This design was run with a modified .lib file in place of the original IHP SG13G2 PDK's. Gate delays, capacitances and power were changed (see the excerpt below), so these are not the results of the original IHP SG13G2. The PDK's .lef, .gds and wire RC files are unchanged.

$ cat config.mk
export PLATFORM = ihp-sg13g2
export DESIGN_NAME = spi_master_frame
export DESIGN_NICKNAME = d
export VERILOG_FILES = /design/src/rtl/spi_master_frame_pkg.sv /design/src/rtl/spi_master_frame_sclk_gen.sv /design/src/rtl/spi_master_frame.sv
export SDC_FILE = /design/constraint.sdc
export NUM_CORES = 1
export LEC_CHECK = 0
export BUFFER_PORTS_ARGS = -buffer_cell sg13g2_buf_4
export CAP_MARGIN = 30
export CORE_MARGIN = 25
export CORE_UTILIZATION = 40
export CTS_CLUSTER_DIAMETER = 150
export CTS_CLUSTER_SIZE = 4
export DETAILED_ROUTE_END_ITERATION = 10
export LIB_FILES = /design/modified/sg13g2_stdcell_typ_1p20V_25C.lib
export PLACE_DENSITY_LB_ADDON = 0.05
export SLEW_MARGIN = 5
export SYNTH_ARGS = -nofsm -noshare
export SYNTH_HDL_FRONTEND = slang
export SYNTH_HIERARCHICAL = 1
export SYNTH_SLANG_ARGS = --single-unit
$ cat constraint.sdc
create_clock -name clk -period 1.8 [get_ports clk]
set_input_delay 0.36 -clock clk [delete_from_list [all_inputs] [get_ports clk]]
set_output_delay 0.36 -clock clk [all_outputs]
set_load 0.005 [all_outputs]
$ cat src/rtl/spi_master_frame_pkg.sv
// Shared state type, SPI mode constants and sizing helpers for spi_master_frame.
package spi_master_frame_pkg;

   localparam bit CPOL_DEFAULT = 1'b0;
   localparam bit CPHA         = 1'b0;

   typedef enum logic [3:0] {
      S_IDLE, S_CS_SETUP, S_CMD, S_ADDR, S_DUMMY, S_TX, S_RX, S_CS_HOLD, S_CS_GAP
   } state_t;

   function automatic int unsigned max_u(input int unsigned a, input int unsigned b);
      return (a > b) ? a : b;
   endfunction

   function automatic int unsigned cnt_width(input int unsigned com_w, input int unsigned addr_w,
                                             input int unsigned data_w, input int unsigned dummy_w);
      return $clog2(max_u(max_u(com_w, addr_w), max_u(data_w, 32'd1 << dummy_w)) + 1);
   endfunction

endpackage

$ cat src/rtl/spi_master_frame_sclk_gen.sv
// SCLK clock-enable divider: half-period ticks, leading/trailing edge strobes, sclk level.
module spi_sclk_gen #(
   parameter int unsigned CLK_DIV = 2,
   parameter bit          CPOL    = 1'b0
) (
   input  logic clk,
   input  logic rst_n,
   input  logic run,
   input  logic en,
   output logic half_tick,
   output logic lead_tick,
   output logic trail_tick,
   output logic sclk
);

   localparam int unsigned DW = (CLK_DIV > 1) ? $clog2(CLK_DIV) : 1;

   logic [DW-1:0] div_cnt;

   assign half_tick  = run && (div_cnt == DW'(CLK_DIV - 1));
   assign lead_tick  = half_tick && en && (sclk == CPOL);
   assign trail_tick = half_tick && en && (sclk != CPOL);

   always_ff @(posedge clk) begin
      if (!rst_n) begin
         div_cnt <= '0;
         sclk    <= CPOL;
      end else begin
         div_cnt <= (!run || half_tick) ? '0 : div_cnt + 1'b1;
         sclk    <= en ? (half_tick ? ~sclk : sclk) : CPOL;
      end
   end

endmodule

$ cat src/rtl/spi_master_frame.sv
// SPI flash master: one frame per request (command, optional address, dummy, TX, RX), CPHA 0.
module spi_master_frame
   import spi_master_frame_pkg::*;
#(
   parameter int unsigned DATA_W  = 32,
   parameter int unsigned ADDR_W  = 24,
   parameter int unsigned COM_W   = 8,
   parameter int unsigned DUMMY_W = 4,
   parameter int unsigned CLK_DIV = 2,
   parameter bit          CPOL    = CPOL_DEFAULT
) (
   input  logic                        clk,
   input  logic                        rst_n,
   input  logic                        cmd_valid,
   output logic                        cmd_ready,
   input  logic [COM_W-1:0]            command,
   input  logic [ADDR_W-1:0]           address,
   input  logic [DATA_W-1:0]           data_in,
   input  logic                        has_addr,
   input  logic [DUMMY_W-1:0]          dummy_cycles,
   input  logic [$clog2(DATA_W+1)-1:0] tx_bits,
   input  logic [$clog2(DATA_W+1)-1:0] rx_bits,
   output logic [DATA_W-1:0]           data_out,
   output logic                        rvalid,
   output logic                        busy,
   output logic                        sclk,
   output logic                        ss,
   output logic                        mosi,
   input  logic                        miso
);

   localparam int unsigned LW = $clog2(DATA_W + 1);
   localparam int unsigned CW = cnt_width(COM_W, ADDR_W, DATA_W, DUMMY_W);
   localparam int unsigned SW = max_u(max_u(COM_W, ADDR_W), DATA_W);

   state_t              state;
   state_t              nxt_state;
   logic [CW-1:0]       bit_cnt, nxt_len;
   logic [SW-1:0]       tx_sh, nxt_word;
   logic [COM_W-1:0]    command_q;
   logic [ADDR_W-1:0]   address_q;
   logic [DATA_W-1:0]   data_q, rx_acc;
   logic                has_addr_q, rx_done;
   logic [DUMMY_W-1:0]  dummy_q;
   logic [LW-1:0]       tx_q, rx_q;
   logic                half_tick, lead_tick, trail_tick, bit_phase;

   assign bit_phase = state inside {S_CMD, S_ADDR, S_DUMMY, S_TX, S_RX};

   spi_sclk_gen #(.CLK_DIV(CLK_DIV), .CPOL(CPOL)) u_sclk_gen (
      .clk        (clk),
      .rst_n      (rst_n),
      .run        (state != S_IDLE),
      .en         (bit_phase),
      .half_tick  (half_tick),
      .lead_tick  (lead_tick),
      .trail_tick (trail_tick),
      .sclk       (sclk)
   );

   // Next non-empty phase after the current one; empty phases fall through in the same cycle.
   always_comb begin
      nxt_state = S_CS_HOLD;
      nxt_len   = '0;
      nxt_word  = '0;
      if (state == S_CS_SETUP) begin
         nxt_state = S_CMD;
         nxt_len   = CW'(COM_W);
         nxt_word  = SW'(command_q) << (SW - COM_W);
      end else if (state == S_CMD && has_addr_q) begin
         nxt_state = S_ADDR;
         nxt_len   = CW'(ADDR_W);
         nxt_word  = SW'(address_q) << (SW - ADDR_W);
      end else if ((state inside {S_CMD, S_ADDR}) && dummy_q != '0) begin
         nxt_state = S_DUMMY;
         nxt_len   = CW'(dummy_q);
      end else if ((state inside {S_CMD, S_ADDR, S_DUMMY}) && tx_q != '0) begin
         nxt_state = S_TX;
         nxt_len   = CW'(tx_q);
         nxt_word  = SW'(data_q) << (SW - DATA_W);
      end else if ((state inside {S_CMD, S_ADDR, S_DUMMY, S_TX}) && rx_q != '0) begin
         nxt_state = S_RX;
         nxt_len   = CW'(rx_q);
      end
   end

   always_ff @(posedge clk) begin
      if (!rst_n) begin
         state      <= S_IDLE;
         cmd_ready  <= 1'b0;
         busy       <= 1'b0;
         ss         <= 1'b1;
         mosi       <= 1'b0;
         data_out   <= '0;
         rvalid     <= 1'b0;
         rx_done    <= 1'b0;
         rx_acc     <= '0;
         bit_cnt    <= '0;
         tx_sh      <= '0;
         command_q  <= '0;
         address_q  <= '0;
         data_q     <= '0;
         has_addr_q <= 1'b0;
         dummy_q    <= '0;
         tx_q       <= '0;
         rx_q       <= '0;
      end else begin
         rvalid <= 1'b0;
         if (rx_done) begin
            data_out <= rx_acc;
            rvalid   <= 1'b1;
            rx_done  <= 1'b0;
         end
         case (state)
            S_IDLE: begin
               cmd_ready <= 1'b1;
               if (cmd_valid && cmd_ready) begin
                  command_q  <= command;
                  address_q  <= address;
                  data_q     <= data_in;
                  has_addr_q <= has_addr;
                  dummy_q    <= dummy_cycles;
                  tx_q       <= (tx_bits > LW'(DATA_W)) ? LW'(DATA_W) : tx_bits;
                  rx_q       <= (rx_bits > LW'(DATA_W)) ? LW'(DATA_W) : rx_bits;
                  rx_acc     <= '0;
                  cmd_ready  <= 1'b0;
                  busy       <= 1'b1;
                  ss         <= 1'b0;
                  state      <= S_CS_SETUP;
               end
            end
            S_CS_SETUP: if (half_tick) begin
               state   <= nxt_state;
               bit_cnt <= nxt_len;
               mosi    <= nxt_word[SW-1];
               tx_sh   <= nxt_word << 1;
            end
            S_CS_HOLD: if (half_tick) begin
               state <= S_CS_GAP;
               ss    <= 1'b1;
            end
            S_CS_GAP: if (half_tick) begin
               state     <= S_IDLE;
               busy      <= 1'b0;
               cmd_ready <= 1'b1;
            end
            default: begin
               if (lead_tick && state == S_RX) begin
                  rx_acc <= {rx_acc[DATA_W-2:0], miso};
                  if (bit_cnt == CW'(1)) rx_done <= 1'b1;
               end
               if (trail_tick) begin
                  if (bit_cnt == CW'(1)) begin
                     state   <= nxt_state;
                     bit_cnt <= nxt_len;
                     mosi    <= nxt_word[SW-1];
                     tx_sh   <= nxt_word << 1;
                  end else begin
                     bit_cnt <= bit_cnt - 1'b1;
                     mosi    <= tx_sh[SW-1];
                     tx_sh   <= tx_sh << 1;
                  end
               end
            end
         endcase
      end
   end

endmodule

$ cat ihp-sg13g2_excerpts/config.mk
# Some lines of ihp-sg13g2/config.mk
# A value set with ?= is a default, which the design's own settings replace.
export DONT_USE_CELLS += \
sg13g2_lgcp_1 \
sg13g2_sighold \
sg13g2_slgcp_1 \
sg13g2_dfrbp_2
export IO_PLACER_V ?= Metal2
export IO_PLACER_H ?= Metal3
export MIN_ROUTING_LAYER    ?= Metal2
export MAX_ROUTING_LAYER    ?= Metal5
$ cat ihp-sg13g2_excerpts/tech.lef
# Some lines of ihp-sg13g2/lef/sg13g2_tech.lef
LAYER Metal2
  TYPE ROUTING ;
  DIRECTION VERTICAL ;
  PITCH 0.48 ;
  WIDTH 0.20 ;
END Metal2
LAYER Metal3
  TYPE ROUTING ;
  DIRECTION HORIZONTAL ;
  PITCH 0.42 ;
  WIDTH 0.20 ;
END Metal3
LAYER Metal4
  TYPE ROUTING ;
  DIRECTION VERTICAL ;
  PITCH 0.48 ;
  WIDTH 0.20 ;
END Metal4
LAYER Metal5
  TYPE ROUTING ;
  DIRECTION HORIZONTAL ;
  PITCH 0.42 ;
  WIDTH 0.20 ;
END Metal5
# Some lines of ihp-sg13g2/lef/sg13g2_stdcell.lef
SITE CoreSite
  CLASS CORE ;
  SIZE 0.48 BY 3.78 ;
END CoreSite
$ cat ihp-sg13g2_excerpts/setRC.tcl
# Some lines of ihp-sg13g2/setRC.tcl
# Resistance in kohm and capacitance in pF, per um of wire. Final timing uses extracted values instead.
set_layer_rc -layer Metal2 -resistance 2.53519E-03 -capacitance 1.69121E-04
set_layer_rc -layer Metal3 -resistance 1.54329E-03 -capacitance 1.82832E-04
set_layer_rc -layer Metal4 -resistance 6.31424E-04 -capacitance 1.66454E-04
set_layer_rc -layer Metal5 -resistance 6.84051E-04 -capacitance 8.57431E-05
set_wire_rc -signal -resistance 2.07259E-03 -capacitance 1.73072E-04
set_wire_rc -clock -resistance 2.48603E-03 -capacitance 1.44812E-04
$ cat ihp-sg13g2_excerpts/modified/cells.lib
/* Modified .lib (not the original IHP SG13G2 values) */
/* An excerpt, not the whole library; the values are the modified ones that the flow read. Cells:
   for some kinds of gate, the type with the most total area after synthesis of run 1. It also
   covers part of the worst setup path after synthesis of run 1. Delay tables are given for some
   arcs of that path, cut to the rows and columns near its slews and loads. Of an arc's conditions,
   only those that set its delay on the path are kept. The other tables are samples, cut to their
   first index points. Everything else is left out. */
/* /design/modified/sg13g2_stdcell_typ_1p20V_25C.lib (modified) */
library (sg13g2_stdcell_typ_1p20V_25C) {
  delay_model : table_lookup;
  capacitive_load_unit (1,pf);
  leakage_power_unit : "1pW";
  time_unit : "1ns";
  voltage_unit : "1V";
  nom_voltage : 1.2;
  power_lut_template (POWER_7x7ds1) {
    variable_1 : input_transition_time;
    variable_2 : total_output_net_capacitance;
  }
  lu_table_template (TIMING_DELAY_7x7ds1) {
    variable_1 : input_net_transition;
    variable_2 : total_output_net_capacitance;
  }
  power_lut_template (passive_POWER_7x1ds1) {
    variable_1 : input_transition_time;
  }
  cell (sg13g2_a21o_1) {
    area : 12.7008;
    pin (X) {
      direction : "output";
      function : "((A1*A2)+B1)";
      timing () {
        related_pin : "A2";
        timing_sense : positive_unate;
        timing_type : combinational;
        when : "!B1";
        cell_rise (TIMING_DELAY_7x7ds1) {
          index_1 ("0.0186, 0.0966, 0.174");
          index_2 ("0.001, 0.0234");
          values ( \
            "0.0482738, 0.0885085", \
            "0.0672093, 0.107686", \
            "0.0810375, 0.122138" \
          );
        }
      }
    }
    pin (A1) {
      direction : "input";
      capacitance : 0.00236429;
      rise_capacitance : 0.00235768;
      fall_capacitance : 0.00237092;
    }
    pin (A2) {
      direction : "input";
      capacitance : 0.00244239;
      rise_capacitance : 0.00248071;
      fall_capacitance : 0.00240405;
    }
    pin (B1) {
      direction : "input";
      capacitance : 0.00228952;
      rise_capacitance : 0.00234549;
      fall_capacitance : 0.00223356;
    }
  }
  cell (sg13g2_a22oi_1) {
    area : 10.8486;
    cell_leakage_power : 180.525;
    pin (Y) {
      direction : "output";
      function : "!((A1*A2)+(B1*B2))";
      internal_power () {
        related_pin : "B2";
        rise_power (POWER_7x7ds1) {
          index_1 ("0.0186, 0.0966");
          index_2 ("0.001, 0.0234, 0.039");
          values ( \
            "0.00352121, 0.00385371, 0.00383766", \
            "0.00316088, 0.00354602, 0.00362824" \
          );
        }
      }
    }
    pin (A1) {
      direction : "input";
      capacitance : 0.00270014;
      rise_capacitance : 0.0026801;
      fall_capacitance : 0.00272019;
    }
    pin (A2) {
      direction : "input";
      capacitance : 0.00269325;
      rise_capacitance : 0.00273794;
      fall_capacitance : 0.00264857;
    }
    pin (B1) {
      direction : "input";
      capacitance : 0.00264295;
      rise_capacitance : 0.00276229;
      fall_capacitance : 0.00252361;
    }
    pin (B2) {
      direction : "input";
      capacitance : 0.00262339;
      rise_capacitance : 0.00267855;
      fall_capacitance : 0.00256824;
    }
  }
  cell (sg13g2_and2_1) {
    area : 9.072;
    cell_leakage_power : 127.977;
    pin (X) {
      direction : "output";
      function : "(A*B)";
    }
    pin (A) {
      direction : "input";
      capacitance : 0.00231373;
      rise_capacitance : 0.00231538;
      fall_capacitance : 0.00231207;
    }
    pin (B) {
      direction : "input";
      capacitance : 0.00230787;
      rise_capacitance : 0.00235644;
      fall_capacitance : 0.00225929;
    }
  }
  cell (sg13g2_and3_1) {
    area : 12.7008;
    pin (X) {
      direction : "output";
      function : "(A*B*C)";
      timing () {
        related_pin : "B";
        timing_sense : positive_unate;
        timing_type : combinational;
        cell_rise (TIMING_DELAY_7x7ds1) {
          index_1 ("0.0186, 0.0966");
          index_2 ("0.001, 0.0234, 0.039");
          values ( \
            "0.0773017, 0.136166, 0.170568", \
            "0.101229, 0.160656, 0.195087" \
          );
        }
      }
    }
    pin (A) {
      direction : "input";
      capacitance : 0.00230751;
      rise_capacitance : 0.00230103;
      fall_capacitance : 0.00231398;
    }
    pin (B) {
      direction : "input";
      capacitance : 0.00228811;
      rise_capacitance : 0.00232644;
      fall_capacitance : 0.00224978;
    }
    pin (C) {
      direction : "input";
      capacitance : 0.00229546;
      rise_capacitance : 0.00234472;
      fall_capacitance : 0.0022462;
    }
  }
  cell (sg13g2_buf_1) {
    area : 7.2576;
    cell_leakage_power : 146.722;
    pin (X) {
      direction : "output";
      function : "A";
    }
    pin (A) {
      direction : "input";
      capacitance : 0.00208232;
      rise_capacitance : 0.00210931;
      fall_capacitance : 0.00205533;
    }
  }
  cell (sg13g2_buf_8) {
    area : 23.5872;
    pin (X) {
      direction : "output";
      function : "A";
      timing () {
        related_pin : "A";
        timing_sense : positive_unate;
        timing_type : combinational;
        cell_rise (TIMING_DELAY_7x7ds1) {
          index_1 ("0.0186, 0.0966");
          index_2 ("0.001, 0.1872");
          values ( \
            "0.0564291, 0.129998", \
            "0.0946153, 0.169372" \
          );
        }
      }
    }
    pin (A) {
      direction : "input";
      capacitance : 0.00788052;
      rise_capacitance : 0.00801214;
      fall_capacitance : 0.0077489;
    }
  }
  cell (sg13g2_dfrbpq_1) {
    area : 48.9888;
    cell_leakage_power : 689.197;
    pin (Q) {
      direction : "output";
      function : "IQ";
      timing () {
        related_pin : "CLK";
        timing_sense : non_unate;
        timing_type : rising_edge;
        cell_rise (TIMING_DELAY_7x7ds1) {
          index_1 ("0.0186, 0.0966, 0.174");
          index_2 ("0.001, 0.0234");
          values ( \
            "0.0937872, 0.132934", \
            "0.11633, 0.155821", \
            "0.131731, 0.17115" \
          );
        }
      }
    }
    pin (CLK) {
      direction : "input";
      capacitance : 0.00285277;
      rise_capacitance : 0.00305843;
      fall_capacitance : 0.00261283;
      internal_power () {
        rise_power (passive_POWER_7x1ds1) {
          index_1 ("0.0186, 0.0966, 0.174");
          values ( \
            "0.0112677, 0.0108737, 0.0109006" \
          );
        }
      }
    }
    pin (D) {
      direction : "input";
      capacitance : 0.00146221;
      rise_capacitance : 0.00145182;
      fall_capacitance : 0.00147261;
    }
    pin (RESET_B) {
      direction : "input";
      capacitance : 0.00523926;
      rise_capacitance : 0.00524949;
      fall_capacitance : 0.00523073;
    }
    ff (IQ,IQN) {
      clear : "RESET_B'";
      clocked_on : "CLK";
      next_state : "D";
    }
  }
  cell (sg13g2_inv_1) {
    area : 5.4432;
    cell_leakage_power : 40.322;
    pin (Y) {
      direction : "output";
      function : "!(A)";
      timing () {
        related_pin : "A";
        timing_sense : negative_unate;
        timing_type : combinational;
        cell_rise (TIMING_DELAY_7x7ds1) {
          index_1 ("0.0186, 0.0966, 0.174");
          index_2 ("0.001, 0.0234");
          values ( \
            "0.0146009, 0.0602768", \
            "0.0282817, 0.0904391", \
            "0.0351161, 0.114331" \
          );
        }
      }
    }
    pin (A) {
      direction : "input";
      capacitance : 0.00344094;
      rise_capacitance : 0.00350304;
      fall_capacitance : 0.00337885;
    }
  }
  cell (sg13g2_mux2_1) {
    area : 18.144;
    cell_leakage_power : 256.193;
    pin (X) {
      direction : "output";
      function : "(!S*A0)+(S*A1)";
      timing () {
        related_pin : "A0";
        timing_sense : positive_unate;
        timing_type : combinational;
        cell_rise (TIMING_DELAY_7x7ds1) {
          index_1 ("0.0186, 0.0966");
          index_2 ("0.001, 0.0234");
          values ( \
            "0.068431, 0.1296", \
            "0.0991918, 0.160649" \
          );
        }
      }
      internal_power () {
        related_pin : "S";
        rise_power (POWER_7x7ds1) {
          index_1 ("0.0186, 0.0966");
          index_2 ("0.001, 0.0234");
          values ( \
            "0.00934907, 0.00974109", \
            "0.00925499, 0.00962713" \
          );
        }
      }
    }
    pin (A0) {
      direction : "input";
      capacitance : 0.0030308;
      rise_capacitance : 0.00307708;
      fall_capacitance : 0.00298451;
    }
    pin (A1) {
      direction : "input";
      capacitance : 0.00314422;
      rise_capacitance : 0.00319032;
      fall_capacitance : 0.00309813;
    }
    pin (S) {
      direction : "input";
      capacitance : 0.00550484;
      rise_capacitance : 0.00555528;
      fall_capacitance : 0.00545439;
    }
  }
  cell (sg13g2_nand2_1) {
    area : 7.2576;
    cell_leakage_power : 64.9965;
    pin (Y) {
      direction : "output";
      function : "!(A*B)";
    }
    pin (A) {
      direction : "input";
      capacitance : 0.00303023;
      rise_capacitance : 0.00307402;
      fall_capacitance : 0.00298643;
    }
    pin (B) {
      direction : "input";
      capacitance : 0.00312703;
      rise_capacitance : 0.00325083;
      fall_capacitance : 0.00300321;
    }
  }
  cell (sg13g2_nand3_1) {
    area : 9.072;
    pin (Y) {
      direction : "output";
      function : "!(A*B*C)";
      timing () {
        related_pin : "C";
        timing_sense : negative_unate;
        timing_type : combinational;
        cell_fall (TIMING_DELAY_7x7ds1) {
          index_1 ("0.0186, 0.0966");
          index_2 ("0.001, 0.0234, 0.039");
          values ( \
            "0.0560081, 0.188663, 0.279734", \
            "0.081235, 0.219288, 0.310847" \
          );
        }
      }
    }
    pin (A) {
      direction : "input";
      capacitance : 0.00302376;
      rise_capacitance : 0.00306153;
      fall_capacitance : 0.00298599;
    }
    pin (B) {
      direction : "input";
      capacitance : 0.00315996;
      rise_capacitance : 0.00327066;
      fall_capacitance : 0.00304927;
    }
    pin (C) {
      direction : "input";
      capacitance : 0.00312813;
      rise_capacitance : 0.00325526;
      fall_capacitance : 0.00300099;
    }
  }
  cell (sg13g2_nor2_1) {
    area : 7.2576;
    cell_leakage_power : 107.801;
    pin (Y) {
      direction : "output";
      function : "!(A+B)";
      timing () {
        related_pin : "B";
        timing_sense : negative_unate;
        timing_type : combinational;
        cell_rise (TIMING_DELAY_7x7ds1) {
          index_1 ("0.0186, 0.0966, 0.174");
          index_2 ("0.001, 0.0234");
          values ( \
            "0.0212662, 0.10073", \
            "0.034991, 0.121913", \
            "0.0424045, 0.141869" \
          );
        }
      }
    }
    pin (A) {
      direction : "input";
      capacitance : 0.0035576;
      rise_capacitance : 0.00352425;
      fall_capacitance : 0.00359094;
    }
    pin (B) {
      direction : "input";
      capacitance : 0.0034153;
      rise_capacitance : 0.00350154;
      fall_capacitance : 0.00332905;
    }
  }
  cell (sg13g2_o21ai_1) {
    area : 9.072;
    cell_leakage_power : 148.169;
    pin (Y) {
      direction : "output";
      function : "!((A1+A2)*B1)";
      timing () {
        related_pin : "B1";
        timing_sense : negative_unate;
        timing_type : combinational;
        when : "(!A1 * A2)";
        cell_rise (TIMING_DELAY_7x7ds1) {
          index_1 ("0.0186, 0.0966");
          index_2 ("0.001, 0.0234, 0.039");
          values ( \
            "0.01861, 0.0737427, 0.110867", \
            "0.0354943, 0.104552, 0.142484" \
          );
        }
      }
    }
    pin (A1) {
      direction : "input";
      capacitance : 0.00343898;
      rise_capacitance : 0.00353346;
      fall_capacitance : 0.0033445;
    }
    pin (A2) {
      direction : "input";
      capacitance : 0.00340741;
      rise_capacitance : 0.00359809;
      fall_capacitance : 0.00321673;
    }
    pin (B1) {
      direction : "input";
      capacitance : 0.00327382;
      rise_capacitance : 0.00336561;
      fall_capacitance : 0.00318203;
    }
  }
  cell (sg13g2_or2_1) {
    area : 9.072;
    pin (X) {
      direction : "output";
      function : "(A+B)";
      timing () {
        related_pin : "B";
        timing_sense : positive_unate;
        timing_type : combinational;
        cell_rise (TIMING_DELAY_7x7ds1) {
          index_1 ("0.0186, 0.0966, 0.174");
          index_2 ("0.001, 0.0234");
          values ( \
            "0.0380992, 0.0860057", \
            "0.0630462, 0.111462", \
            "0.0786889, 0.127719" \
          );
        }
      }
    }
    pin (A) {
      direction : "input";
      capacitance : 0.00298719;
      rise_capacitance : 0.00297575;
      fall_capacitance : 0.00299861;
    }
    pin (B) {
      direction : "input";
      capacitance : 0.00277952;
      rise_capacitance : 0.00284224;
      fall_capacitance : 0.00271678;
    }
  }
  cell (sg13g2_or4_1) {
    area : 14.5152;
    cell_leakage_power : 85.6352;
    pin (X) {
      direction : "output";
      function : "(A+B+C+D)";
    }
    pin (A) {
      direction : "input";
      capacitance : 0.0031313;
      rise_capacitance : 0.00314723;
      fall_capacitance : 0.00311536;
    }
    pin (B) {
      direction : "input";
      capacitance : 0.00302155;
      rise_capacitance : 0.00306402;
      fall_capacitance : 0.00297909;
    }
    pin (C) {
      direction : "input";
      capacitance : 0.00298191;
      rise_capacitance : 0.0030436;
      fall_capacitance : 0.00292024;
    }
    pin (D) {
      direction : "input";
      capacitance : 0.00288257;
      rise_capacitance : 0.00300875;
      fall_capacitance : 0.00275639;
    }
  }
  cell (sg13g2_tiehi) {
    area : 7.2576;
    cell_leakage_power : 67.3567;
    pin (L_HI) {
      direction : "output";
      function : "1";
    }
  }
  cell (sg13g2_xnor2_1) {
    area : 14.5152;
    cell_leakage_power : 142.18;
    pin (Y) {
      direction : "output";
      function : "!(A^B)";
      timing () {
        related_pin : "A";
        timing_sense : non_unate;
        timing_type : combinational;
        cell_rise (TIMING_DELAY_7x7ds1) {
          index_1 ("0.0186, 0.0966, 0.174");
          index_2 ("0.001, 0.0234");
          values ( \
            "0.0315497, 0.108121", \
            "0.0475239, 0.126778", \
            "0.0574474, 0.142893" \
          );
        }
      }
    }
    pin (A) {
      direction : "input";
      capacitance : 0.00674615;
      rise_capacitance : 0.00678598;
      fall_capacitance : 0.00670632;
    }
    pin (B) {
      direction : "input";
      capacitance : 0.00610597;
      rise_capacitance : 0.00613153;
      fall_capacitance : 0.00608041;
    }
  }
}
(results with the modified .lib)
### Cells and area after synthesis of run 1, for the excerpt's cell types

Cells by type
* dfrbpq_1: number 194, area of all instances 9503.8 um^2
* mux2_1: number 71, area of all instances 1288.2 um^2
* a22oi_1: number 69, area of all instances 748.6 um^2
* and2_1: number 80, area of all instances 725.8 um^2
* nand2_1: number 80, area of all instances 580.6 um^2
* o21ai_1: number 45, area of all instances 408.2 um^2
* nor2_1: number 56, area of all instances 406.4 um^2
* a21o_1: number 29, area of all instances 368.3 um^2
* buf_1: number 36, area of all instances 261.3 um^2
* buf_8: number 10, area of all instances 235.9 um^2
* inv_1: number 25, area of all instances 136.1 um^2
* nand3_1: number 14, area of all instances 127.0 um^2
* and3_1: number 7, area of all instances 88.9 um^2
* or4_1: number 2, area of all instances 29.0 um^2
* xnor2_1: number 2, area of all instances 29.0 um^2
* or2_1: number 3, area of all instances 27.2 um^2
* tiehi: number 2, area of all instances 14.5 um^2
* types not in the excerpt (18): number 206, area of all instances 2155.5 um^2
* all cells: number 931, area of all instances 17134.4 um^2

### Slew, load and delay along the worst setup path after synthesis of run 1

No wires, ideal clock.

* path type: register to register
* clock arrival at the launching flip-flop: 0.0000 ns

Arc by arc
* dfrbpq_1: timing arc CLK->Q, transitions rise->rise, input transition 0.0000 ns, output load 0.0172 pF, cell delay 0.1166 ns, output arrival 0.1166 ns
* buf_8: timing arc A->X, transitions rise->rise, input transition 0.0476 ns, output load 0.0389 pF, cell delay 0.0857 ns, output arrival 0.2023 ns
* or2_1: timing arc B->X, transitions rise->rise, input transition 0.0342 ns, output load 0.0024 pF, cell delay 0.0462 ns, output arrival 0.2485 ns
* buf_2: timing arc A->X, transitions rise->rise, input transition 0.0157 ns, output load 0.0140 pF, cell delay 0.0754 ns, output arrival 0.3239 ns
* and3_1: timing arc B->X, transitions rise->rise, input transition 0.0406 ns, output load 0.0054 pF, cell delay 0.0956 ns, output arrival 0.4194 ns
* nand2_1: timing arc A->Y, transitions rise->fall, input transition 0.0330 ns, output load 0.0067 pF, cell delay 0.0578 ns, output arrival 0.4772 ns
* nor2_1: timing arc B->Y, transitions fall->rise, input transition 0.0509 ns, output load 0.0024 pF, cell delay 0.0323 ns, output arrival 0.5095 ns
* buf_2: timing arc A->X, transitions rise->rise, input transition 0.0273 ns, output load 0.0227 pF, cell delay 0.0945 ns, output arrival 0.6040 ns
* nand2_1: timing arc B->Y, transitions rise->fall, input transition 0.0580 ns, output load 0.0032 pF, cell delay 0.0560 ns, output arrival 0.6600 ns
* o21ai_1: timing arc B1->Y, transitions fall->rise, input transition 0.0360 ns, output load 0.0077 pF, cell delay 0.0398 ns, output arrival 0.6998 ns
* a21o_1: timing arc A2->X, transitions rise->rise, input transition 0.0810 ns, output load 0.0024 pF, cell delay 0.0660 ns, output arrival 0.7659 ns
* buf_2: timing arc A->X, transitions rise->rise, input transition 0.0154 ns, output load 0.0138 pF, cell delay 0.0748 ns, output arrival 0.8407 ns
* buf_8: timing arc A->X, transitions rise->rise, input transition 0.0400 ns, output load 0.0349 pF, cell delay 0.0804 ns, output arrival 0.9211 ns
* nand3_1: timing arc C->Y, transitions rise->fall, input transition 0.0320 ns, output load 0.0032 pF, cell delay 0.0733 ns, output arrival 0.9944 ns
* o21ai_1: timing arc B1->Y, transitions fall->rise, input transition 0.0560 ns, output load 0.0025 pF, cell delay 0.0310 ns, output arrival 1.0253 ns
* a221oi_1: timing arc B1->Y, transitions rise->fall, input transition 0.0453 ns, output load 0.0015 pF, cell delay 0.0334 ns, output arrival 1.0587 ns

* arrival: 1.0587 ns
* required time: 1.7255 ns
* setup slack: 0.6668 ns

(results with the modified .lib)
==> metrics, run 1 <==
status finished, violations left; violations in the final reports fanout limit; proportion of layout cells with a drive suffix above 1 0.151; Worst Setup Start Kind register; maximum level of the CTS H-tree 5; number of nets in the layout ~1.4k; startpoint of the worst-slack reg-to-reg timing path state[3]$_SDFFE_PN0P_; Routed WL ~32 mm; arrival time at the worst endpoint about 1.6 ns; total buffers and inverters traversed by the critical path 2; skew final 0.00650 ns; number of sinks handled by clock tree synthesis 194; max incr delay on CP 0.24 ns; Unique masters post-synth 35; wire length of the first global-routing pass between 50 and 60 mm; Design Power 14.0 mW; post-layout minimum cycle time 1.36 ns; average footprint of a synthesized cell 18.4 µm²; initial antenna violation count 0; critical path endpoint category register; power per cell area ~650 nW/µm²; Global Route Usage Sum 0.0660; die width ~260 µm; average routed wire per standard cell ~25 µm; kind of cell adding the most delay to the critical path simple AND/OR/NAND/NOR gates; 1st-iter DRT viols 344; sequence of cells on the critical path nor2_2 -> nand2_2 -> and2_2 -> buf_1 -> nand2b_1 -> o21ai_1 -> a221oi_1 -> buf_1 -> nand2_1 -> o21ai_1 -> a21o_1; Setup TNS Final 0 ns; startpoint of the worst hold path miso; peak ir drop on the vdd network ~0.01 V; antenna-violating nets left 0; Multi-input gate area around 6500 µm²; Syn Inst Count between 900 and 1k; worst-margin pin slew roughly 0.28 ns; tap cells 0; Seq cells post-synth approximately 190; clock insertion delay at the later pin of the skew report approximately 0.36 ns; standby leakage power between 1500 and 2000 nW; mean number of vias per cell roughly 5.4; post-route core utilization 0.513; vias post-DR 7132; RSZ-0062 raised after global routing no; maximum fanout along the worst path 8; Reg clk slew, reported paths approximately 0.030 ns; count of cells resized by post-cts repair 0; max-fanout violation count 1; number of global-route vias before repair roughly 7.8k; largest net degree at the start of global routing 17; final slew viol count 0; HPWL Detailed approximately 25 mm; quantity of I/O buffers inserted on ports about 120; Max transition margin 0.888; Max-cap violations 0; startpoint-to-endpoint class of the critical path reg -> reg; drt first pass iters 4; endpoint of the worst hold-timing path rx_acc[0]$_SDFFE_PN0P_; signed area change from the synthesized netlist to the final layout 26.2%; num ports 123; Post-CTS Setup Repair Bufs 0; final setup vio count 0; number of DRC violations after detailed routing 0; count of cells along the worst hold path 3; CP max-delay cell sg13g2_buf_1; buffer depth of the longest clock path 3; Worst Path Required 2.09 ns; CTS tree built; Root Buffer Master sg13g2_buf_8; die area between 60000 and 70000 µm²; final hold slack about 0.14 ns; row count 54; placeable core area between 40000 and 50000 µm²; total inserted antenna cells 0; Register-to-Register Setup Slack ~0.44 ns; post-synthesis sequential area ratio 0.555; starting density of the core 0.407; overflow left after global routing 0; cts bufs inserted 49; number of filler instances in the final layout 2428; mapped cell area roughly 17000 µm²; Register-to-Register Path Depth 11; GPL Wtd Cong between 0.5 and 0.6; peak clock frequency supported by timing between 700 and 800 MHz; number of endpoints with negative hold slack in the final report 0; register area 9500 µm²; portion of the clock cycle consumed by the worst path in the final layout 0.753; CTS hold repair buffers 0; prevailing post-synth register cell sg13g2_dfrbpq_1; Tightest Hold Check Type in -> reg; vertical die dimension 257 µm; number of warning messages in the yosys log 4; FF-to-FF End tx_sh[24]$_SDFFE_PN0P_
==> placed cells by master, fill, tap and decap left out, types with 14 or more instances in the layout <==
cell,instances
sg13g2_nand2b_1,40
sg13g2_mux2_1,71
sg13g2_a22oi_1,69
sg13g2_nor3_1,14
sg13g2_o21ai_1,45
sg13g2_nand2_1,80
sg13g2_a21o_1,29
sg13g2_tiehi,194
sg13g2_inv_1,27
sg13g2_buf_4,122
sg13g2_and2_1,80
sg13g2_nor2_1,56
sg13g2_nand3_1,14
sg13g2_buf_1,90
sg13g2_dfrbpq_1,194
sg13g2_a21oi_1,68
sg13g2_buf_8,34
sg13g2_buf_16,16
==> tightest hold or removal path: stages <==
cell            delay (ns)
sg13g2_buf_4          0.06
sg13g2_a22oi_1        0.04
sg13g2_nor2_1         0.02
==> state kept, by name, indices dropped and copies added (netlist names), 6 cells and up <==
name and cells:
tx_sh 31, data_out 32, bit_cnt 6, rx_q 6
address_q 24, rx_acc 32, data_q 32, tx_q 6
command_q 8
==> how the worst max path moves through the flow <==
stage | slack (ns) | cells past startpoint | from | endpoint
2_1_floorplan | 0.67 | 15 | state[2]$_SDFFE_PN0P_ | bit_cnt[2]$_SDFFE_PN0P_
3_3_place_gp | 0.45 | 7 | cmd_valid | tx_q[5]$_SDFFE_PN0P_
3_5_place_dp | 0.43 | 9 | cmd_valid | tx_q[3]$_SDFFE_PN0P_
6_report | 0.44 | 11 | state[3]$_SDFFE_PN0P_ | tx_sh[24]$_SDFFE_PN0P_
4_1_cts | 0.46 | 11 | state[3]$_SDFFE_PN0P_ | tx_sh[24]$_SDFFE_PN0P_
5_1_grt | 0.31 | 11 | state[1]$_SDFFE_PN0P_ | tx_sh[24]$_SDFFE_PN0P_
==> per-stage QoR <==
step,cell area [µm²],worst slack [ns],cells
after floorplan,18500,0.667,1123
after global placement,20100,0.453,1265
after detailed placement,20100,0.432,1265
after CTS,21600,0.460,1316
after global routing,21600,0.307,1316
final,21600,0.445,1316
==> area by class of cell <==
type / instances / area share
inverter: 25 / 0.00629
clock buffer: 49 / 0.0696
clock inverter: 2 / 0.000503
multi-input combinational: 628 / 0.301
sequential: 194 / 0.439
timing repair buffer: 224 / 0.118
tie: 194 / 0.0651
==> report_power, final <==
part | switching (mW) | internal, mW
Clock | 1.29 | 4.72
Sequential | 0.129 | 6.34
Combinational | 0.660 | 0.895
==> cells in the mapped netlist, drive strengths merged (2+ instances only) <==
| cell | n | area (µm²) |
|---|---|---|
| o21ai | 45 | 408 |
| a221oi | 11 | 160 |
| nor3 | 16 | 160 |
| nand2 | 85 | 635 |
| nor4 | 7 | 87.1 |
| and2 | 82 | 748 |
| xnor2 | 2 | 29.0 |
| dfrbpq | 194 | 9500 |
| or2 | 3 | 27.2 |
| nor2b | 10 | 98.0 |
| nand3 | 14 | 127 |
| tiehi | 2 | 14.5 |
| a21o | 29 | 368 |
| or4 | 2 | 29.0 |
| a21oi | 68 | 617 |
| inv | 25 | 136 |
| nor2 | 60 | 450 |
| and3 | 7 | 88.9 |
| a22oi | 69 | 749 |
| buf | 82 | 967 |
| mux2 | 71 | 1290 |
| nand2b | 40 | 363 |
| nand4 | 5 | 54.4 |
==> routing by layer <==
metal   GRT usage  wire (µm)  share of wire  up-vias
Metal5          0         30        0.00093        -
Metal4   0.000330        575          0.018        2
Metal3      0.119      16000           0.49       75
Metal2      0.147      15800           0.49     3119
Metal1          -          -              -     3936
==> cell families after synthesis <==
family	count (synthesis)	share of synthesized area
xor gates and xnor gates	2	0.00169
other	2	0.000847
and+or+nand+nor	333	0.169
buffers and inverters	107	0.0644
AOI/OAI and AO/OA	222	0.134
DFF	194	0.555
muxes	71	0.0752
Power figures use the tool's default switching activity.
==> inputs of run 2 (changes only) <==
==> constraint.sdc (replaced) <==
create_clock -name clk -period 1.2 [get_ports clk]
set_input_delay 0.24 -clock clk [delete_from_list [all_inputs] [get_ports clk]]
set_output_delay 0.24 -clock clk [all_outputs]
set_load 0.005 [all_outputs]
(results with the modified .lib)
==> metrics, run 2 (same netlist as run 1, synthesis figures left out) <==
buffer depth of the longest clock path 3 (unchanged); num ports 123 (unchanged); power per cell area 969 nW/µm² (was 649 nW/µm²); CTS tree built (unchanged); critical path endpoint category register (unchanged); most frequent cells in the layout 194 x sg13g2_dfrbpq_1, 194 x sg13g2_tiehi, 129 x sg13g2_buf_4, 81 x sg13g2_buf_1, 80 x sg13g2_and2_1 (was 194 x sg13g2_dfrbpq_1, 194 x sg13g2_tiehi, 122 x sg13g2_buf_4, 90 x sg13g2_buf_1); die area 66000 µm² (unchanged); signed area change from the synthesized netlist to the final layout 28.8% (was 26.2%); Max-cap violations 0 (unchanged); die width 257 µm (unchanged); Global Route Usage Sum 0.0666 (was 0.0660); number of endpoints with negative hold slack in the final report 0 (unchanged); starting density of the core 0.407 (unchanged); mean number of vias per cell 5.37 (was 5.42); final setup vio count 0 (unchanged); vias post-DR 7222 (was 7132); placeable core area 42100 µm² (unchanged); quantity of I/O buffers inserted on ports 122 (unchanged); cts bufs inserted 49 (unchanged); Worst Setup Start Kind register (unchanged); Metal4 Wirelength 494 µm (was 575 µm); maximum level of the CTS H-tree 5 (unchanged); peak ir drop on the vdd network 0.0161 V (was 0.00999 V); skew final 0.00613 ns (was 0.00650 ns); GPL Wtd Cong 0.515 (was 0.513); antenna-violating nets left 0 (unchanged); worst-margin pin slew 0.185 ns (was 0.281 ns); Metal3 WL post-DR 16.0 mm (about the same); startpoint-to-endpoint class of the critical path reg -> reg (unchanged); Root Buffer Master sg13g2_buf_8 (unchanged); number of global-route vias before repair 7809 (was 7788); status finished, violations left (unchanged); post-route core utilization 0.524 (was 0.513); Tightest Hold Check Type in -> reg (unchanged); overflow left after global routing 0 (unchanged); final hold slack 0.0333 ns (was 0.142 ns); proportion of layout cells with a drive suffix above 1 0.176 (was 0.151); startpoint of the worst-slack reg-to-reg timing path state[2]$_SDFFE_PN0P_ (was state[3]$_SDFFE_PN0P_); max-fanout violation count 1 (unchanged); post-layout minimum cycle time 1.14 ns (was 1.36 ns); row count 54 (unchanged); peak clock frequency supported by timing 881 MHz (was 738 MHz); total inserted antenna cells 0 (unchanged); startpoint of the worst hold path tx_bits[4] (was miso); initial antenna violation count 0 (unchanged); Routed WL 32.7 mm (was 32.4 mm); number of DRC violations after detailed routing 0 (unchanged); violations in the final reports fanout limit (unchanged); number of sinks handled by clock tree synthesis 194 (unchanged); sum of routed wire segments on Metal2 16.2 mm (was 15.8 mm); Worst Path Required 1.49 ns (was 2.09 ns); maximum fanout along the worst path 8 (unchanged); largest net degree at the start of global routing 17 (unchanged); wire length of the first global-routing pass 51.3 mm (was 50.8 mm); Reg clk slew, reported paths 0.03 ns (about the same); Max transition margin 0.926 (was 0.888); largest registers data_out: 32 flops, data_q: 32 flops, rx_acc: 32 flops (unchanged); minimum setup slack in the final design 0.0648 ns (was 0.445 ns); drt first pass iters 4 (unchanged); HPWL Detailed 25.8 mm (was 25.3 mm); arrival time at the worst endpoint 1.43 ns (was 1.64 ns); vertical die dimension 257 µm (unchanged); final slew viol count 0 (unchanged); 1st-iter DRT viols 269 (was 344); clock insertion delay at the later pin of the skew report 0.36 ns (about the same); post-placement setup slack 0.0267 ns (was 0.432 ns); portion of the clock cycle consumed by the worst path in the final layout 0.946 (was 0.753); number of nets in the layout 1429 (was 1401); Critical path origin state[2]$_SDFFE_PN0P_ (was state[3]$_SDFFE_PN0P_); standby leakage power 1630 nW (was 1650 nW); average routed wire per standard cell 24.3 µm (was 24.6 µm); tap cells 0 (unchanged)
-- run 2: final cells by class --
cell class | instances | area [µm²]
multi-input combinational | 628 | 6520
sequential | 194 | 9500
clock inverter | 2 | 10.9
tie | 194 | 1410
inverter | 25 | 136
clock buffer | 49 | 1500
timing repair buffer | 252 | 2990
fill | 2424 | 20100
-- run 2: final timing paths --
| check | end | slack, ns | cells past startpoint |
|---|---|---|---|
| setup / recovery | tx_sh[8]$_SDFFE_PN0P_ | 0.06 | 8 |
| setup reg to reg | tx_sh[8]$_SDFFE_PN0P_ | 0.06 | 8 |
| hold / removal | tx_q[4]$_SDFFE_PN0P_ | 0.03 | 5 |
| hold reg to reg | u_sclk_gen/div_cnt$_SDFF_PP0_ | 0.15 | 1 |
-- run 2: critical path: stages, from the launching register on --
cell	delay, ns
sg13g2_dfrbpq_1	0.13
sg13g2_buf_2	0.13
sg13g2_and2_1	0.11
sg13g2_a221oi_1	0.14
sg13g2_and2_2	0.13
sg13g2_and4_1	0.20
sg13g2_buf_2	0.13
sg13g2_a22oi_1	0.06
sg13g2_nand2_2	0.04
-- run 2: routing by layer --
layer,up-vias,GRT usage,share of wire
Metal2,3153,0.152,0.50
Metal5,-,0,0
Metal3,71,0.117,0.49
Metal1,3998,-,-
Metal4,0,0,0.015
-- run 2: power breakdown --
part,switching (mW),internal [mW]
Sequential,0.205,9.52
Combinational,1.04,1.64
Clock,1.91,7.08
Total,3.15,18.2
-- run 2: repair_timing --
item | in CTS | in global routing
setup buffers | 0 | 5
resized for setup | 0 | 10
hold buffers | 1 | 0
hold endpoints to repair | 1 | 0
endpoints found under the setup margin | 0 | 29
-- run 2: stage by stage --
| step | instance area, µm² | power (mW) | setup TNS [ns] | std cells |
|---|---|---|---|---|
| 2_1_floorplan | 18500 | 11.6 | 0 | 1123 |
| 3_3_place_gp | 20500 | 12.5 | 0 | 1287 |
| 3_5_place_dp | 20500 | 12.5 | 0 | 1287 |
| 4_1_cts | 22000 | 21.5 | 0 | 1339 |
| 5_1_grt | 22100 | 22.1 | -0.00365 | 1344 |
| 6_report | 22100 | 21.4 | 0 | 1344 |
==> inputs of run 3 (changes only) <==
--- a/config.mk
+++ b/config.mk
@@ -5,9 +5,10 @@
 export SDC_FILE = /design/constraint.sdc
 export NUM_CORES = 1
 export LEC_CHECK = 0
+export ABC_CLOCK_PERIOD_IN_PS = 1200
 export BUFFER_PORTS_ARGS = -buffer_cell sg13g2_buf_4
 export CAP_MARGIN = 30
-export CORE_MARGIN = 25
+export CORE_MARGIN = 22
 export CORE_UTILIZATION = 40
 export CTS_CLUSTER_DIAMETER = 150
 export CTS_CLUSTER_SIZE = 4
@@ -17,5 +18,4 @@
 export SLEW_MARGIN = 5
 export SYNTH_ARGS = -nofsm -noshare
 export SYNTH_HDL_FRONTEND = slang
-export SYNTH_HIERARCHICAL = 1
 export SYNTH_SLANG_ARGS = --single-unit
(results with the modified .lib)
==> metrics, run 3 <==
status finished, violations left (unchanged); violations in the final reports fanout limit (unchanged); number of endpoints with negative hold slack in the final report 0 (unchanged); number of filler instances in the final layout 2434 (was 2424); arrival time at the worst endpoint 1.37 ns (was 1.43 ns); critical path endpoint category register (unchanged); leading cell type in the layout, fill and taps excluded sg13g2_nand2_1; count of cells along the worst hold path 3 (was 5); RSZ-0062 raised after global routing no; Max transition margin 0.862 (was 0.926); most area-consuming cells after synthesis sg13g2_dfrbpq_1 54%, sg13g2_nand2_1 10%, sg13g2_a21oi_1 9.2%, sg13g2_a221oi_1 4.6%, sg13g2_nand3_1 3.4% (was sg13g2_dfrbpq_1 55%, sg13g2_mux2_1 7.5%, sg13g2_a22oi_1 4.4%, sg13g2_and2_1 4.2%, sg13g2_a21oi_1 3.6%); total inserted antenna cells 0 (unchanged); row count 55 (was 54); proportion of layout cells with a drive suffix above 1 0.150 (was 0.176); peak clock frequency supported by timing 923 MHz (was 881 MHz); startpoint-to-endpoint class of the critical path reg -> reg (unchanged); max-fanout violation count 1 (unchanged); most frequent cells in the layout 247 x sg13g2_nand2_1, 194 x sg13g2_dfrbpq_1, 194 x sg13g2_tiehi, 180 x sg13g2_a21oi_1, 131 x sg13g2_buf_4 (was 194 x sg13g2_dfrbpq_1, 194 x sg13g2_tiehi, 129 x sg13g2_buf_4, 81 x sg13g2_buf_1, 80 x sg13g2_and2_1); die width 254 µm (was 257 µm); library cell with the highest instance count after synthesis sg13g2_nand2_1 (was sg13g2_dfrbpq_1); endpoint of the worst hold-timing path tx_q[1]$_SDFFE_PN0P_ (was tx_q[4]$_SDFFE_PN0P_); vertical die dimension 254 µm (was 257 µm); peak ir drop on the vdd network 0.0318 V (was 0.0161 V); standby leakage power 1630 nW (about the same); largest net degree at the start of global routing 17 (unchanged); minimum setup slack in the final design 0.117 ns (was 0.0648 ns); CTS tree built (unchanged); average footprint of a synthesized cell 16.4 µm² (was 18.4 µm²); Multi-input gate area 6970 µm² (was 6520 µm²); number of nets in the layout 1659 (was 1429); 1st-iter DRT viols 411 (was 269); num ports 123 (unchanged); cell type with the largest total area after synthesis sg13g2_dfrbpq_1 (unchanged); startpoint of the worst-slack reg-to-reg timing path state[3]$_SDFFE_PN0P_ (was state[2]$_SDFFE_PN0P_); prevailing post-synth register cell sg13g2_dfrbpq_1 (unchanged); drt first pass iters 4 (unchanged); die area 64600 µm² (was 66000 µm²); FF-to-FF End tx_sh[29]$_SDFFE_PN0P_ (was tx_sh[8]$_SDFFE_PN0P_); Seq cells post-synth 194 (unchanged); Setup TNS Final 0 ns (unchanged); Global Route Usage Sum 0.0785 (was 0.0666); most frequent cells after synthesis 247 x sg13g2_nand2_1, 194 x sg13g2_dfrbpq_1, 180 x sg13g2_a21oi_1 (was 194 x sg13g2_dfrbpq_1, 80 x sg13g2_and2_1, 80 x sg13g2_nand2_1); mapped cell area 17700 µm² (was 17100 µm²); number of global-route vias before repair 9343 (was 7809); Worst Path Required 1.49 ns (about the same); Syn Inst Count 1078 (was 931); post-placement setup slack 0.0715 ns (was 0.0267 ns); Register-to-Register Setup Slack 0.12 ns (was 0.06 ns); Register-to-Register Path Depth 8 (unchanged); Worst Setup Start Kind register (unchanged); tap cells 0 (unchanged); HPWL Detailed 29.2 mm (was 25.8 mm); mean number of vias per cell 5.55 (was 5.37); buffer depth of the longest clock path 3 (unchanged); average routed wire per standard cell 24.0 µm (was 24.3 µm); power per cell area 947 nW/µm² (was 969 nW/µm²); GPL Wtd Cong 0.517 (was 0.515); quantity of I/O buffers inserted on ports 122 (unchanged); clock insertion delay at the later pin of the skew report 0.36 ns (about the same); Routed WL 37.8 mm (was 32.7 mm); wire length of the first global-routing pass 60.5 mm (was 51.3 mm); Tightest Hold Check Type in -> reg (unchanged); number of warning messages in the yosys log 1 (was 4); post-layout minimum cycle time 1.08 ns (was 1.14 ns); starting density of the core 0.405 (was 0.407); signed area change from the synthesized netlist to the final layout 35.9% (was 28.8%); register area 9500 µm² (unchanged); skew final 0.00636 ns (was 0.00613 ns); final setup vio count 0 (unchanged); top cell type's share of synthesized area 0.538 (was 0.555); startpoint of the worst hold path tx_bits[1] (was tx_bits[4]); cts bufs inserted 49 (unchanged); portion of the clock cycle consumed by the worst path in the final layout 0.903 (was 0.946); Max-cap violations 0 (unchanged); Reg clk slew, reported paths 0.03 ns (about the same); number of DRC violations after detailed routing 0 (unchanged); worst-margin pin slew 0.347 ns (was 0.185 ns); overflow left after global routing 0 (unchanged); final slew viol count 0 (unchanged); maximum level of the CTS H-tree 5 (unchanged); largest registers data_out: 32 flops, data_q: 32 flops, rx_acc: 32 flops (unchanged); maximum fanout along the worst path 8 (unchanged); Unique masters post-synth 34 (was 35); Root Buffer Master sg13g2_buf_8 (unchanged); placeable core area 43600 µm² (was 42100 µm²); antenna-violating nets left 0 (unchanged); vias post-DR 8736 (was 7222); initial antenna violation count 0 (unchanged); number of sinks handled by clock tree synthesis 194 (unchanged); post-synthesis sequential area ratio 0.538 (was 0.555)
[run 3: worst max path at each step]
stage / slack (ns) / cells after the start / to / startpoint
after global routing: 0.008 / 7 / tx_sh[20]$_SDFFE_PN0P_ / state[1]$_SDFFE_PN0P_
final: 0.12 / 8 / tx_sh[29]$_SDFFE_PN0P_ / state[3]$_SDFFE_PN0P_
after floorplan: 0.30 / 8 / tx_sh[24]$_SDFFE_PN0P_ / bit_cnt[1]$_SDFFE_PN0P_
after CTS: 0.08 / 8 / tx_sh[22]$_SDFFE_PN0P_ / state[1]$_SDFFE_PN0P_
after detailed placement: 0.07 / 7 / address_q[9]$_SDFFE_PN0P_ / cmd_valid
after global placement: 0.09 / 7 / address_q[10]$_SDFFE_PN0P_ / cmd_valid
[run 3: area by class of cell]
type,count,share of cell area
inverter,17,0.00386
clock inverter,2,0.000454
multi-input combinational,760,0.290
clock buffer,49,0.0627
timing repair buffer,358,0.188
sequential,194,0.396
tie,194,0.0587
[run 3: kinds of logic (layout without fill, tap and decap cells)]
| group | after synthesis | in the layout | synth area share |
|---|---|---|---|
| XOR/XNOR | 2 | 2 | 0.00164 |
| AO/OA/AOI/OAI | 286 | 286 | 0.165 |
| AND/OR/NAND/NOR | 472 | 472 | 0.227 |
| flip-flops | 194 | 194 | 0.538 |
| other | 1 | 194 | 0.000411 |
| buffers and inverters | 123 | 426 | 0.0672 |
[run 3: metrics by stage]
stage                     cell area [µm²]  cells  hold WS (ns)  power [mW]  utilization
final                               24000   1574        0.0327        22.7        0.550
after global routing                24000   1574       0.00216        23.5        0.550
after CTS                           23900   1566      0.000340        22.8        0.547
after detailed placement            21300   1448         0.176        13.5        0.487
after global placement              21300   1448         0.174        13.5        0.487
after floorplan                     19100   1271         0.161        12.3            -
[run 3: repair_timing]
item	4_1_cts	5_1_grt
gates resized for setup	0	3
setup buffers	0	0
hold endpoints to repair	67	8
setup endpoints to repair	0	18
hold buffers	67	8
[run 3: per-layer routing]
layer	vias up	wire, µm	GRT usage
Metal1	4729	-	-
Metal2	3861	20300	0.193
Metal3	141	16700	0.128
Metal4	5	752	0.000539
Metal5	-	11	0
[run 3: power breakdown]
part | internal, mW | switching [mW]
Clock | 7.08 | 1.95
Sequential | 9.68 | 0.253
Combinational | 1.98 | 1.80
[run 3: critical path: stages (launching register included)]
cell and delay (ns):
sg13g2_dfrbpq_1 0.15, sg13g2_buf_2 0.14, sg13g2_buf_1 0.14, sg13g2_nor3_2 0.04, sg13g2_buf_1 0.13, sg13g2_buf_1 0.17, sg13g2_nor4_1 0.14, sg13g2_o21ai_1 0.06
sg13g2_a21oi_1 0.04
